--- src/rtl/mipspkg.sv ---
`timescale 1ns/1ps
`default_nettype none
// ============================================================================
//  Package     : mipspkg
//  Description : Shared MIPS core types. op_t is the 6-bit primary opcode
//                field of the instruction register. Any encoding not listed
//                here is an undefined opcode.
//  Revision    : 1.0  initial release
// ============================================================================
package mipspkg;

    typedef enum logic [5:0] {
        OP_RTYP  = 6'h00,
        OP_J     = 6'h02,
        OP_BEQZ  = 6'h04,
        OP_ADDI  = 6'h08,
        OP_ADDIU = 6'h09,
        OP_SLTI  = 6'h0A,
        OP_SUBI  = 6'h0B,
        OP_ANDI  = 6'h0C,
        OP_ORI   = 6'h0D,
        OP_XORI  = 6'h0E,
        OP_LUI   = 6'h0F,
        OP_LW    = 6'h23,
        OP_SW    = 6'h2B
    } op_t;

endpackage
`default_nettype wire

--- src/rtl/mips_multicycle_ctrl.sv ---
`timescale 1ns/1ps
`default_nettype none
// ============================================================================
//  Module      : mips_multicycle_ctrl
//  Description : Multicycle control FSM for the MIPS core. Sequences one
//                shared ALU/memory datapath through fetch, decode, execute,
//                memory and writeback, handles variable-latency memory via a
//                ready handshake, counts retired instructions and traps on
//                undefined opcodes.
//  Ports       : clk, reset (async, active low)
//                op         - opcode field, sampled in DECODE
//                mem_ready  - memory completes current access this cycle
//                mem_req/memread/memwrite/iord        - memory control
//                irwrite/pcwrite/branch/pcsrc         - IR / PC control
//                alusrca/alusrcb/zeroextend/aluop     - ALU control
//                regdst/regwrite/memtoreg             - register file control
//                instr_done/instret                   - retirement pulse/count
//                trap                                 - undefined opcode seen
//  Revision    : 1.0  initial release
// ============================================================================
module mips_multicycle_ctrl
    import mipspkg::*;
#(
    parameter int CNT_W = 32
) (
    input  logic             clk,
    input  logic             reset,
    input  op_t              op,
    input  logic             mem_ready,
    output logic             mem_req,
    output logic             memread,
    output logic             memwrite,
    output logic             iord,
    output logic             irwrite,
    output logic             pcwrite,
    output logic             branch,
    output logic [1:0]       pcsrc,
    output logic             alusrca,
    output logic [1:0]       alusrcb,
    output logic             zeroextend,
    output logic [3:0]       aluop,
    output logic             regdst,
    output logic             regwrite,
    output logic             memtoreg,
    output logic             instr_done,
    output logic [CNT_W-1:0] instret,
    output logic             trap
);

    typedef enum logic [3:0] {
        S_FETCH  = 4'd0,
        S_DECODE = 4'd1,
        S_EXEC   = 4'd2,
        S_ALUWB  = 4'd3,
        S_IMMEX  = 4'd4,
        S_IMMWB  = 4'd5,
        S_MEMADR = 4'd6,
        S_MEMRD  = 4'd7,
        S_MEMWB  = 4'd8,
        S_MEMWR  = 4'd9,
        S_BRANCH = 4'd10,
        S_JUMP   = 4'd11,
        S_TRAP   = 4'd12
    } state_t;

    localparam logic [3:0] ALU_ADD  = 4'b0000;
    localparam logic [3:0] ALU_SUB  = 4'b0001;
    localparam logic [3:0] ALU_SLT  = 4'b0010;
    localparam logic [3:0] ALU_AND  = 4'b0100;
    localparam logic [3:0] ALU_OR   = 4'b0101;
    localparam logic [3:0] ALU_XOR  = 4'b0110;
    localparam logic [3:0] ALU_LUI  = 4'b0111;
    localparam logic [3:0] ALU_FUNC = 4'b1111;

    state_t           state_q, state_d;
    op_t              op_q;
    logic [CNT_W-1:0] instret_q;
    logic             retire;

    // ------------------------------------------------------------------------
    // State, captured opcode and retirement counter
    // ------------------------------------------------------------------------
    always_ff @(posedge clk or negedge reset) begin
        if (!reset) begin
            state_q   <= S_FETCH;
            op_q      <= OP_RTYP;
            instret_q <= '0;
        end else begin
            state_q <= state_d;
            // The IR may change after DECODE, so later states use this copy.
            if (state_q == S_DECODE) begin
                op_q <= op;
            end
            if (retire) begin
                instret_q <= instret_q + CNT_W'(1);
            end
        end
    end

    assign instret = instret_q;

    // ------------------------------------------------------------------------
    // Next state and control strobes
    // ------------------------------------------------------------------------
    always_comb begin
        state_d    = state_q;
        mem_req    = 1'b0;
        memread    = 1'b0;
        memwrite   = 1'b0;
        iord       = 1'b0;
        irwrite    = 1'b0;
        pcwrite    = 1'b0;
        branch     = 1'b0;
        pcsrc      = 2'b00;
        alusrca    = 1'b0;
        alusrcb    = 2'b00;
        zeroextend = 1'b0;
        aluop      = ALU_ADD;
        regdst     = 1'b0;
        regwrite   = 1'b0;
        memtoreg   = 1'b0;
        retire     = 1'b0;
        trap       = 1'b0;

        // While reset is held the state register already sits in FETCH; the
        // strobes are suppressed so nothing is requested or written.
        if (reset) begin
            case (state_q)
                S_FETCH: begin
                    mem_req = 1'b1;
                    memread = 1'b1;
                    alusrcb = 2'b01;
                    // IR and PC load only on the cycle the fetch completes.
                    irwrite = mem_ready;
                    pcwrite = mem_ready;
                    if (mem_ready) begin
                        state_d = S_DECODE;
                    end
                end
                S_DECODE: begin
                    // Branch target computed speculatively into ALUOut.
                    alusrcb = 2'b11;
                    case (op)
                        OP_RTYP:        state_d = S_EXEC;
                        OP_LW, OP_SW:   state_d = S_MEMADR;
                        OP_BEQZ:        state_d = S_BRANCH;
                        OP_J:           state_d = S_JUMP;
                        OP_ADDI, OP_ADDIU, OP_SUBI, OP_SLTI,
                        OP_ANDI, OP_ORI, OP_XORI, OP_LUI:
                                        state_d = S_IMMEX;
                        default:        state_d = S_TRAP;
                    endcase
                end
                S_EXEC: begin
                    alusrca = 1'b1;
                    aluop   = ALU_FUNC;
                    state_d = S_ALUWB;
                end
                S_ALUWB: begin
                    regdst   = 1'b1;
                    regwrite = 1'b1;
                    retire   = 1'b1;
                    state_d  = S_FETCH;
                end
                S_IMMEX: begin
                    alusrca = 1'b1;
                    alusrcb = 2'b10;
                    // Logical ops and LUI take a zero-extended immediate.
                    case (op_q)
                        OP_SUBI: aluop = ALU_SUB;
                        OP_SLTI: aluop = ALU_SLT;
                        OP_ANDI: begin aluop = ALU_AND; zeroextend = 1'b1; end
                        OP_ORI:  begin aluop = ALU_OR;  zeroextend = 1'b1; end
                        OP_XORI: begin aluop = ALU_XOR; zeroextend = 1'b1; end
                        OP_LUI:  begin aluop = ALU_LUI; zeroextend = 1'b1; end
                        default: aluop = ALU_ADD;
                    endcase
                    state_d = S_IMMWB;
                end
                S_IMMWB: begin
                    regwrite = 1'b1;
                    retire   = 1'b1;
                    state_d  = S_FETCH;
                end
                S_MEMADR: begin
                    alusrca = 1'b1;
                    alusrcb = 2'b10;
                    state_d = (op_q == OP_LW) ? S_MEMRD : S_MEMWR;
                end
                S_MEMRD: begin
                    mem_req = 1'b1;
                    memread = 1'b1;
                    iord    = 1'b1;
                    if (mem_ready) begin
                        state_d = S_MEMWB;
                    end
                end
                S_MEMWB: begin
                    memtoreg = 1'b1;
                    regwrite = 1'b1;
                    retire   = 1'b1;
                    state_d  = S_FETCH;
                end
                S_MEMWR: begin
                    mem_req  = 1'b1;
                    memwrite = 1'b1;
                    iord     = 1'b1;
                    // A store retires the moment memory accepts it.
                    if (mem_ready) begin
                        retire  = 1'b1;
                        state_d = S_FETCH;
                    end
                end
                S_BRANCH: begin
                    alusrca = 1'b1;
                    aluop   = ALU_SUB;
                    branch  = 1'b1;
                    pcsrc   = 2'b01;
                    retire  = 1'b1;
                    state_d = S_FETCH;
                end
                S_JUMP: begin
                    pcwrite = 1'b1;
                    pcsrc   = 2'b10;
                    retire  = 1'b1;
                    state_d = S_FETCH;
                end
                S_TRAP: begin
                    trap    = 1'b1;
                    state_d = S_TRAP;
                end
                default: begin
                    state_d = S_FETCH;
                end
            endcase
        end
    end

    assign instr_done = retire;

endmodule
`default_nettype wire

--- config.mk ---
export PLATFORM = ihp-sg13g2
export DESIGN_NAME = mips_multicycle_ctrl
export DESIGN_NICKNAME = d
export VERILOG_FILES = /design/src/rtl/mipspkg.sv /design/src/rtl/mips_multicycle_ctrl.sv
export SDC_FILE = /design/constraint.sdc
export NUM_CORES = 1
export LEC_CHECK = 0
export ABC_CLOCK_PERIOD_IN_PS = 3960
export BUFFER_PORTS_ARGS = -buffer_cell sg13g2_buf_2
export CAP_MARGIN = 20
export CORE_ASPECT_RATIO = 1.4
export CORE_MARGIN = 35
export CORE_UTILIZATION = 35
export DETAILED_ROUTE_END_ITERATION = 10
export PLACE_DENSITY = 0.56
export SYNTH_ARGS = -nofsm -noshare
export SYNTH_HDL_FRONTEND = slang
export SYNTH_SLANG_ARGS = --single-unit
--- constraint.sdc ---
create_clock -name clk -period 3.96 [get_ports clk]
set_clock_uncertainty 0.05 [all_clocks]
set_input_delay 0.594 -clock clk [delete_from_list [all_inputs] [get_ports clk]]
set_output_delay 0.594 -clock clk [all_outputs]
set_load 0.05 [all_outputs]
# Yosys cells after proc, flatten, opt, wreduce, memory -nomap -nowiden
# Memories as Yosys holds them, arrays and structs flattened.
# Cells that the tools add are included.
# op_classes
add_sub_neg	1
eq_ne	22
muxes	42
reduce_logical	10
# ops
op	count
equality test 6 x 4 -> 1 bit, second input constant	6
adder 32 x 1 -> 32 bit, second input constant	1
case mux 4 bit (8 select lines)	1
two-way mux 1 bit	28
equality test 4 bit, second input constant	5
two-way mux 4 bit	5
case mux 3 bit (6 select lines)	1
equality test 4 x 3 -> 1 bit, second input constant	4
case mux 4 bit (3 select lines)	1
equality test 4 x 2 -> 1 bit, second input constant	2
OR reduction 4 bit	2
equality test 6 bit, second input constant	1
inequality test 2 bit, second input constant	3
case mux 2 bit (3 select lines)	1
OR reduction 2 bit	3
OR reduction 3 bit	2
OR reduction 5 bit	1
equality test 4 x 1 -> 1 bit, second input constant	1
zero test 4 bit	1
two-way mux 2 bit	2
case mux 1 bit (2 select lines)	2
case mux 2 bit (2 select lines)	1
AND reduction 4 bit	1
# word_totals
rom_bits	256
ff_bits	42
memories	1
wordCells	79
inputBits	9
# mem_list
memory	depth	word_bits	read_ports	rd_ports_with_merged_regs	write_ports	line	text
(name not given)	64	4	1	0	0	mips_multicycle_ctrl.sv:143	case (op)

# Longest topological paths before layout
# Gate-level depths: netlist of the first run.
# depth
word_depth	5
depth_mapped	7
ltp_nobuf	6

# Least setup slack after synthesis of the first run
# Ideal clock, no wire load.
# synth_timing
path_type	input -> output
startpoint	input reset
endpoint	output pcwrite
path_buffers	1
slack_ns	1.796
arrival_time_ns	1.520
t_required_ns	3.316
stages	4
path_cell_list	buf_1 > nand2_1 > nor2_1 > or2_1
# synth_via
elab_chain_cells	1
# synth_lines
item	line	text
from (decl)	mips_multicycle_ctrl.sv:27	input logic reset,
two-way mux 1 bit	mips_multicycle_ctrl.sv:127	if (reset) begin
to (decl)	mips_multicycle_ctrl.sv:35	output logic pcwrite,
# Every way passes these cells.

# Worst setup path in the final report of the first run
# layout_timing
startpoint	input reset
endpoint	output instr_done
# layout_via
elab_chain_cells	1
# layout_lines
item	line	text
two-way mux 1 bit	mips_multicycle_ctrl.sv:127	
to (decl)	mips_multicycle_ctrl.sv:45	output logic instr_done,
# Every way passes these cells.

==> impl_metrics.toml, run 1 <==
[synthesis]
yosysWarningCount = 1
yosys.area_share.simple_pct = 27.6
yosysTopAreaCellShare_pct = 48.3
synth_comb_area_leader = "simple AND/OR/NAND/NOR gates"
yosysSeqAreaShare_pct = 48.3
synthXorXnorAreaFrac_pct = 11.2
synthTopCellsByCount = "dfrbpq_1, xnor2_1, nand3_1, nand4_1, nor2_1"
synth-compound-area-share_pct = 4.68
syn-num-nets = 253
netlist_area_um2 = 4260
synth_cell_types = 30
synthMuxAreaShare_pct = 3.83
yosys-top-cells-area = "dfrbpq_1, xnor2_1, nand3_1, nand4_1, mux2_1"
yosysTopAreaCell = "dfrbpq_1"
yosysMostFrequentCell = "dfrbpq_1"
synth-seq-cells = 42
syn_inst = 244
avgSynthCellArea_um2 = 17.5
ys.flop_type = "dfrbpq_1"

[sta]
slew_headroom_pct = 89.9
setup_violations = 0
drv_fanout = 0
fin_crit_ns = 2.36
rsz0062_at_grt = "no"
timing.setup.tns_ns = 0
fin_crit_sh_pct = 59.5
slew_violations = 0
final_hold_viol_count = 0
tightestPinTransition_ns = 0.252
fmaxAchievable_mhz = 424

[pwr]
vdd_drop_max_uv = 5750
clkPwrFrac_pct = 14.3
power_per_cell_area_nw_per_um2 = 261
internal_power_uw = 907
seqPwrFrac_pct = 55.8
p_sw_uw = 384
switching_share_pct = 29.7
comb_power_share_pct = 29.8
leakage_nw = 433

[worst_setup_path]
crit_chain = "buf_2 > buf_1 > buf_1 > inv_1 > a21o_1 > inv_1 > buf_2"
start_kind = "input pin"
worst_setup_path_end_kind = "primary output"
ff2ff_path_depth = 8
crit_arrival_ns = 1.71
cp_top_family = "buffers and inverters"
crit_fanout = 8
worstSetupPathDepth = 7
slowest_delay_ns = 0.21
path_class = "input pin to primary output"
critPathSlowestCell = "buf_1"
path_buf_inv = 6
required_ns = 3.32

[placement]
routabilityCongestion = 0.548
io_buffers = 62
hpwl_um = 7690
dpl.cell_count = 311

[clock_tree]
root_buffer = "buf_4"
h-tree-depth = 3
cts_post_setup_buffers_inserted = 0
clock_latency_ns = 0.23
cts.sinks = 42
cts_resized = 0
numCtsBuffers = 9
path_clk_slew_ns = 0.04
tritoncts = "done"
cts_hold_buf = 0
clockBufferDepth = 2

[grt]
grtUsageTotal_pct = 3.92
grt_overflow = 0
grt_pass1_vias = 2008
grt_max_degree = 9
antenna_found_initial = 0
grt_pass1_wl_um = 14000

[layout]
drive_above_1_share_pct = 22.7
fin_nets = 331
area_growth_pct = 16.1
antenna_cells = 0
stdcell_count = 326

[floorplan]
die_area_um2 = 32700
io_pins = 63
coreArea_um2 = 11600
nWellTaps = 0
die_h_um = 201
num_rows = 33
die_x_um = 163
start_util_pct = 36.7

[min_path]
holdCritPathClass = "register to register"
hold_depth = 1

[route]
wl_per_cell_um = 28.9
viasPerCell = 5.95
num_vias = 1940
drt.antenna.violating_nets = 0
first_pass_iters = 4
drc = 0
drt_iter0_markers = 125
finalWirelength_um = 9410

[outcome]
status = "finished, final reports clean"

[job]
drv_cap = 0
## cell families after synthesis
group | Yosys count
AOI/OAI and AO/OA | 20
and+or+nand+nor | 124
buffers and inverters | 16
muxes | 9
DFF | 42
xor gates and xnor gates | 33
## path summary, 6_finish.rpt
check / start / end / slack, ns
setup / recovery: reset / instr_done / 1.60
hold / removal: instret[31]$_DFFE_PN0P_ / instret[31]$_DFFE_PN0P_ / 0.24
setup reg to reg: state_q[0]$_DFFE_PN0P_ / instret[25]$_DFFE_PN0P_ / 2.22
hold reg to reg: instret[31]$_DFFE_PN0P_ / instret[31]$_DFFE_PN0P_ / 0.24
max in group asynchronous: reset / op_q[1]$_DFFE_PN0P_ / 2.54
min in group asynchronous: reset / instret[6]$_DFFE_PN0P_ / 0.54
## layer usage
| layer | up-vias | part of all wire, % | wire, um | GRT usage [%] |
|---|---|---|---|---|
| Metal5 | - | 0 | 0 | 0 |
| Metal3 | 22 | 48 | 4500 | 6.66 |
| Metal2 | 878 | 51 | 4840 | 9.29 |
| Metal1 | 1040 | - | - | - |
| Metal4 | 0 | 0.74 | 70 | 0 |
## final cells by class
| type | instances | area, um^2 |
|---|---|---|
| Clock buffer | 9 | 131 |
| Clock inverter | 6 | 32.7 |
| Fill cell | 760 | 6670 |
| Inverter | 4 | 21.8 |
| Multi-Input combinational cell | 186 | 2020 |
| Sequential cell | 42 | 2060 |
| Timing Repair Buffer | 79 | 686 |
## flip-flops by register name, summed over array words and instances (netlist names)
signal / count
op_q: 6
state_q: 4
instret: 32
## power groups by stage
stage          registers [mW]  logic [mW]  clock network (mW)
6_report                0.721       0.385               0.185
5_1_grt                 0.730       0.420               0.206
4_1_cts                 0.723       0.390               0.190
3_5_place_dp            0.731       0.388                   0
3_3_place_gp            0.729       0.389                   0
2_1_floorplan           0.747       0.259                   0
## cell usage in the layout (no fill, tap or decap)
| master | count |
|---|---|
| buf_2 | 62 |
| dfrbpq_1 | 42 |
| xnor2_1 | 31 |
| nand3_1 | 21 |
| nor2_1 | 17 |
| nand4_1 | 17 |
| buf_1 | 17 |
| nor2b_1 | 13 |
| nand2_1 | 11 |
| and2_1 | 10 |
| inv_1 | 10 |
| o21ai_1 | 9 |
| mux2_1 | 9 |
| buf_4 | 9 |
| nand2b_1 | 8 |
| nor3_1 | 6 |
| or2_1 | 5 |
| a21oi_1 | 5 |
| and3_1 | 5 |
| and4_1 | 4 |
| a22oi_1 | 3 |
| nand3b_1 | 3 |
| a21o_1 | 2 |
| xor2_1 | 2 |
| or4_1 | 1 |
| nor4_1 | 1 |
| and4_2 | 1 |
| a21oi_2 | 1 |
| nor3_2 | 1 |
## stage by stage
step / power (mW) / hold slack [ns] / setup slack, ns / area, um^2 / util, %
2_1_floorplan: 1.01 / 0.258 / 1.80 / 4260 / -
6_report: 1.29 / 0.236 / 1.60 / 4950 / 42.6
3_3_place_gp: 1.12 / 0.221 / 1.64 / 4780 / 41.2
5_1_grt: 1.36 / 0.255 / 1.42 / 4950 / 42.6
3_5_place_dp: 1.12 / 0.227 / 1.59 / 4780 / 41.2
4_1_cts: 1.30 / 0.239 / 1.58 / 4950 / 42.6
Note: power is estimated with default switching activity, not from simulation.
==> run 2: changes to the inputs <==
Settings changed: ABC_CLOCK_PERIOD_IN_PS 3960 to 2350.
Clock period 3.96 ns to 2.35 ns, I/O delays scaled along.
==> impl_metrics.toml, run 2 (synthesis results as in run 1) <==
[route]
finalWirelength_um = 9610
drc = 0
num_vias = 1983
drt_iter0_markers = 149
viasPerCell = 6.06
wl_metal2_um = 4900
wl_per_cell_um = 29.4
wl_metal3_um = 4610
dr_wl_metal4_um = 102
drt.antenna.violating_nets = 0
first_pass_iters = 4

[layout]
antenna_cells = 0
final_cell_mix = "buf_2, dfrbpq_1, xnor2_1, nand3_1, buf_1"
drive_above_1_share_pct = 22.6
fin_nets = 332
largest_reg_flops = 32
final_common_cell = "buf_2"
final_util_pct = 42.7
area_growth_pct = 16.3

[clock_tree]
numCtsBuffers = 9
root_buffer = "buf_4"
h-tree-depth = 3
path_clk_slew_ns = 0.05
clock_latency_ns = 0.24
cts_hold_buf = 0
cts_post_setup_buffers_inserted = 0
clockBufferDepth = 2
cts.sinks = 42
cts_resized = 0
tritoncts = "done"

[sta]
timing.setup.tns_ns = 0
setup_violations = 0
fin_crit_sh_pct = 78.4
tightestPinTransition_ns = 0.273
final_hold_viol_count = 0
slew_violations = 0
slew_headroom_pct = 89.1
fmaxAchievable_mhz = 543
rsz0062_at_grt = "no"
fin_crit_ns = 1.84
drv_fanout = 0

[worst_setup_path]
r2r_start = "state_q[3]$_DFFE_PN0P_"
worst_setup_path_end_kind = "primary output"
critPathSlowestCell = "dfrbpq_1"
path_class = "register to primary output"
start_kind = "register"
crit_path_start = "state_q[0]$_DFFE_PN0P_"
reg2reg_slack_ns = 0.68
crit_fanout = 8
crit_chain = "buf_1 > buf_1 > nand2b_1 > a22oi_1 > a21o_1 > inv_1 > buf_2"
ff2ff_path_depth = 8
slowest_delay_ns = 0.19
cp-endpoint = "instr_done"
timing.rr.end = "instret[27]$_DFFE_PN0P_"
cp_common_cell = "buf_1"
crit_arrival_ns = 1.44
required_ns = 1.95

[grt]
grt_overflow = 0
grt_pass1_vias = 2050
antenna_found_initial = 0
grtUsageTotal_pct = 4.11
grt_pass1_wl_um = 14500
grt_max_degree = 9

[floorplan]
start_util_pct = 36.7
nWellTaps = 0
die_h_um = 201
coreArea_um2 = 11600
num_rows = 33
io_pins = 63
die_area_um2 = 32700
die_x_um = 163

[placement]
routabilityCongestion = 0.549
hpwl_um = 7790
io_buffers = 62

[pwr]
clkPwrFrac_pct = 14.5
internal_power_mw = 1.53
p_sw_uw = 661
comb_power_share_pct = 30.5
power.total_mw = 2.19
switching_share_pct = 30.1
leakage_nw = 433
seqPwrFrac_pct = 55.0
vdd_drop_max_uv = 5680
power_per_cell_area_nw_per_um2 = 443

[job]
drv_cap = 0

[outcome]
status = "finished, final reports clean"

[min_path]
holdCritPathClass = "register to register"
## run 2: per-layer routing
layer / track usage, % / vias to the layer above / share of wire, %
Metal5: 0 / - / 0
Metal1: - / 1044 / -
Metal3: 6.83 / 30 / 48
Metal4: 0 / 0 / 1.1
Metal2: 9.91 / 909 / 51
## run 2: area by class of cell
class | count | area (um^2)
clock inverters | 6 | 32.7
clock buffers | 9 | 131
flip-flops and latches | 42 | 2060
repair buffers | 80 | 693
inverters | 4 | 21.8
multi-input cells | 186 | 2020
fillers | 744 | 6660
## run 2: power groups by stage
stage / combinational (mW) / clock, mW / sequential (mW)
after floorplan: 0.437 / 0 / 1.26
after global placement: 0.668 / 0 / 1.22
after detailed placement: 0.667 / 0 / 1.22
after CTS: 0.671 / 0.328 / 1.21
after global routing: 0.721 / 0.355 / 1.22
final: 0.669 / 0.318 / 1.21
## run 2: worst min path at each step
stage	from	endpoint	slack (ns)	cells after the start
after floorplan	op_q[0]$_DFFE_PN0P_	op_q[0]$_DFFE_PN0P_	0.26	1
after global placement	instret[31]$_DFFE_PN0P_	instret[31]$_DFFE_PN0P_	0.22	1
after detailed placement	instret[31]$_DFFE_PN0P_	instret[31]$_DFFE_PN0P_	0.23	1
after CTS	instret[31]$_DFFE_PN0P_	instret[31]$_DFFE_PN0P_	0.24	1
after global routing	op[3]	op_q[3]$_DFFE_PN0P_	0.26	2
final	instret[31]$_DFFE_PN0P_	instret[31]$_DFFE_PN0P_	0.24	1
## run 2: critical path, delay by kind of cell (launching register included)
family	cells	cell delay, ns
buf+inv	4	0.62
simple gates	1	0.08
flops	1	0.19
compound gates	2	0.31
## run 2: stage by stage
| stage | worst slack, ns | instances | hold WS (ns) | cell area (um^2) |
|---|---|---|---|---|
| 2_1_floorplan | 0.669 | 244 | 0.258 | 4260 |
| 3_3_place_gp | 0.741 | 312 | 0.222 | 4790 |
| 3_5_place_dp | 0.707 | 312 | 0.229 | 4790 |
| 4_1_cts | 0.496 | 327 | 0.243 | 4960 |
| 5_1_grt | 0.362 | 327 | 0.260 | 4960 |
| 6_report | 0.507 | 327 | 0.238 | 4960 |
==> run 3: changes to the inputs <==
Settings changed: ABC_CLOCK_PERIOD_IN_PS 2350 to 1930.
Clock period 2.35 ns to 1.93 ns, I/O delays scaled along.
==> impl_metrics.toml, run 3 (synthesis results as in run 1) <==
[route]
drt.antenna.violating_nets = 0
drc = 0
wl_per_cell_um = 29.1
viasPerCell = 5.94
dr_wl_metal4_um = 46
drt_iter0_markers = 135
wl_metal3_um = 4540
num_vias = 1936
first_pass_iters = 4
wl_metal2_um = 4900
finalWirelength_um = 9490

[clock_tree]
cts_resized = 0
h-tree-depth = 3
cts_hold_buf = 0
clock_latency_ns = 0.23
cts_post_setup_buffers_inserted = 0
root_buffer = "buf_4"
tritoncts = "done"
numCtsBuffers = 9
path_clk_slew_ns = 0.04
cts.sinks = 42
clockBufferDepth = 2

[worst_setup_path]
cp_top_family = "simple AND/OR/NAND/NOR gates"
path_class = "register to primary output"
reg2reg_slack_ns = 0.36
critPathSlowestCell = "dfrbpq_1"
start_kind = "register"
timing.rr.end = "instret[27]$_DFFE_PN0P_"
crit_chain = "nor2b_1 > nand2_1 > a21o_1 > inv_1 > buf_2"
worst_setup_path_end_kind = "primary output"
r2r_start = "instret[3]$_DFFE_PN0P_"
crit_fanout = 7
crit_arrival_ns = 1.38
path_buf_inv = 2
required_ns = 1.59
ff2ff_path_depth = 6
slowest_delay_ns = 0.26

[sta]
drv_fanout = 0
rsz0062_at_grt = "no"
slew_headroom_pct = 89.9
final_hold_viol_count = 0
timing.setup.tns_ns = 0
tightestPinTransition_ns = 0.252
slew_violations = 0
fin_crit_ns = 1.72
fin_crit_sh_pct = 89.0
fmaxAchievable_mhz = 582
setup_violations = 0

[pwr]
switching_share_pct = 29.7
clkPwrFrac_pct = 14.1
comb_power_share_pct = 30.0
leakage_nw = 437
power_per_cell_area_nw_per_um2 = 535
internal_power_mw = 1.86
power.total_mw = 2.65
seqPwrFrac_pct = 55.9
vdd_drop_max_uv = 12800
p_sw_uw = 786

[floorplan]
nWellTaps = 0
num_rows = 33
die_h_um = 201
coreArea_um2 = 11600
io_pins = 63
start_util_pct = 36.7
die_x_um = 163
die_area_um2 = 32700

[layout]
final_util_pct = 42.6
antenna_cells = 0
area_growth_pct = 16.1
fillers = 735
drive_above_1_share_pct = 22.7
final_common_cell = "buf_2"
largest_reg_flops = 32
final_cell_mix = "buf_2, dfrbpq_1, xnor2_1, nand3_1"
design_area_um2 = 4950
fin_nets = 331

[grt]
grt_overflow = 0
grt_pass1_vias = 2059
grt_pass1_wl_um = 14500
grtUsageTotal_pct = 4.06
grt_max_degree = 9
antenna_found_initial = 0

[placement]
routabilityCongestion = 0.547
hpwl_um = 7750
dpl_cell_area_um2 = 4780
io_buffers = 62

[job]
drv_cap = 0

[min_path]
hold_depth = 2
holdCritPathClass = "input pin to register"
worstHoldEndpoint = "op_q[3]$_DFFE_PN0P_"
worstHoldStart = "op[3]"

[outcome]
status = "finished, final reports clean"
-- run 3: power groups by stage --
stage          Clock [mW]  Combinational [mW]  Sequential, mW
2_1_floorplan           0               0.532            1.53
3_3_place_gp            0               0.804            1.49
3_5_place_dp            0               0.802            1.50
4_1_cts             0.387               0.805            1.48
5_1_grt             0.423               0.861            1.50
6_report            0.375               0.795            1.48
-- run 3: area by class of cell --
| type | count | area (um^2) | area share, % |
|---|---|---|---|
| clock buffer | 9 | 131 | 2.64 |
| clock inverter | 6 | 32.7 | 0.660 |
| inverter | 4 | 21.8 | 0.440 |
| multi-input combinational | 186 | 2020 | 40.8 |
| sequential | 42 | 2060 | 41.6 |
| timing repair buffer | 79 | 686 | 13.9 |
-- run 3: how the worst max path moves through the flow --
stage	cells past startpoint	slack, ns	from	to
after detailed placement	6	0.37	instret[3]$_DFFE_PN0P_	instret[24]$_DFFE_PN0P_
after CTS	5	0.19	state_q[0]$_DFFE_PN0P_	instr_done
after global placement	6	0.41	instret[3]$_DFFE_PN0P_	instret[27]$_DFFE_PN0P_
after global routing	5	0.07	state_q[0]$_DFFE_PN0P_	instr_done
after floorplan	5	0.36	state_q[2]$_DFFE_PN0P_	aluop[2]
final	5	0.21	state_q[0]$_DFFE_PN0P_	instr_done
-- run 3: per-layer routing --
metal   part of all wire (%)  GRT usage (%)
Metal5                     0              0
Metal4                  0.48              0
Metal3                    48           6.74
Metal2                    52           9.84
-- run 3: metrics by stage --
step	worst slack (ns)	hold slack, ns	cells
global route	0.0729	0.197	326
CTS	0.194	0.210	326
floorplan	0.364	0.258	244
finish	0.213	0.220	326
global placement	0.406	0.224	311
detailed placement	0.370	0.226	311
-- run 3: worst register-to-register path: cells and delay by family, from the launching register on --
family,cells,stage delay (ns)
AND/OR/NAND/NOR,4,0.84
flip-flops,1,0.25
buffers and inverters,1,0.21
XOR/XNOR,1,0.11
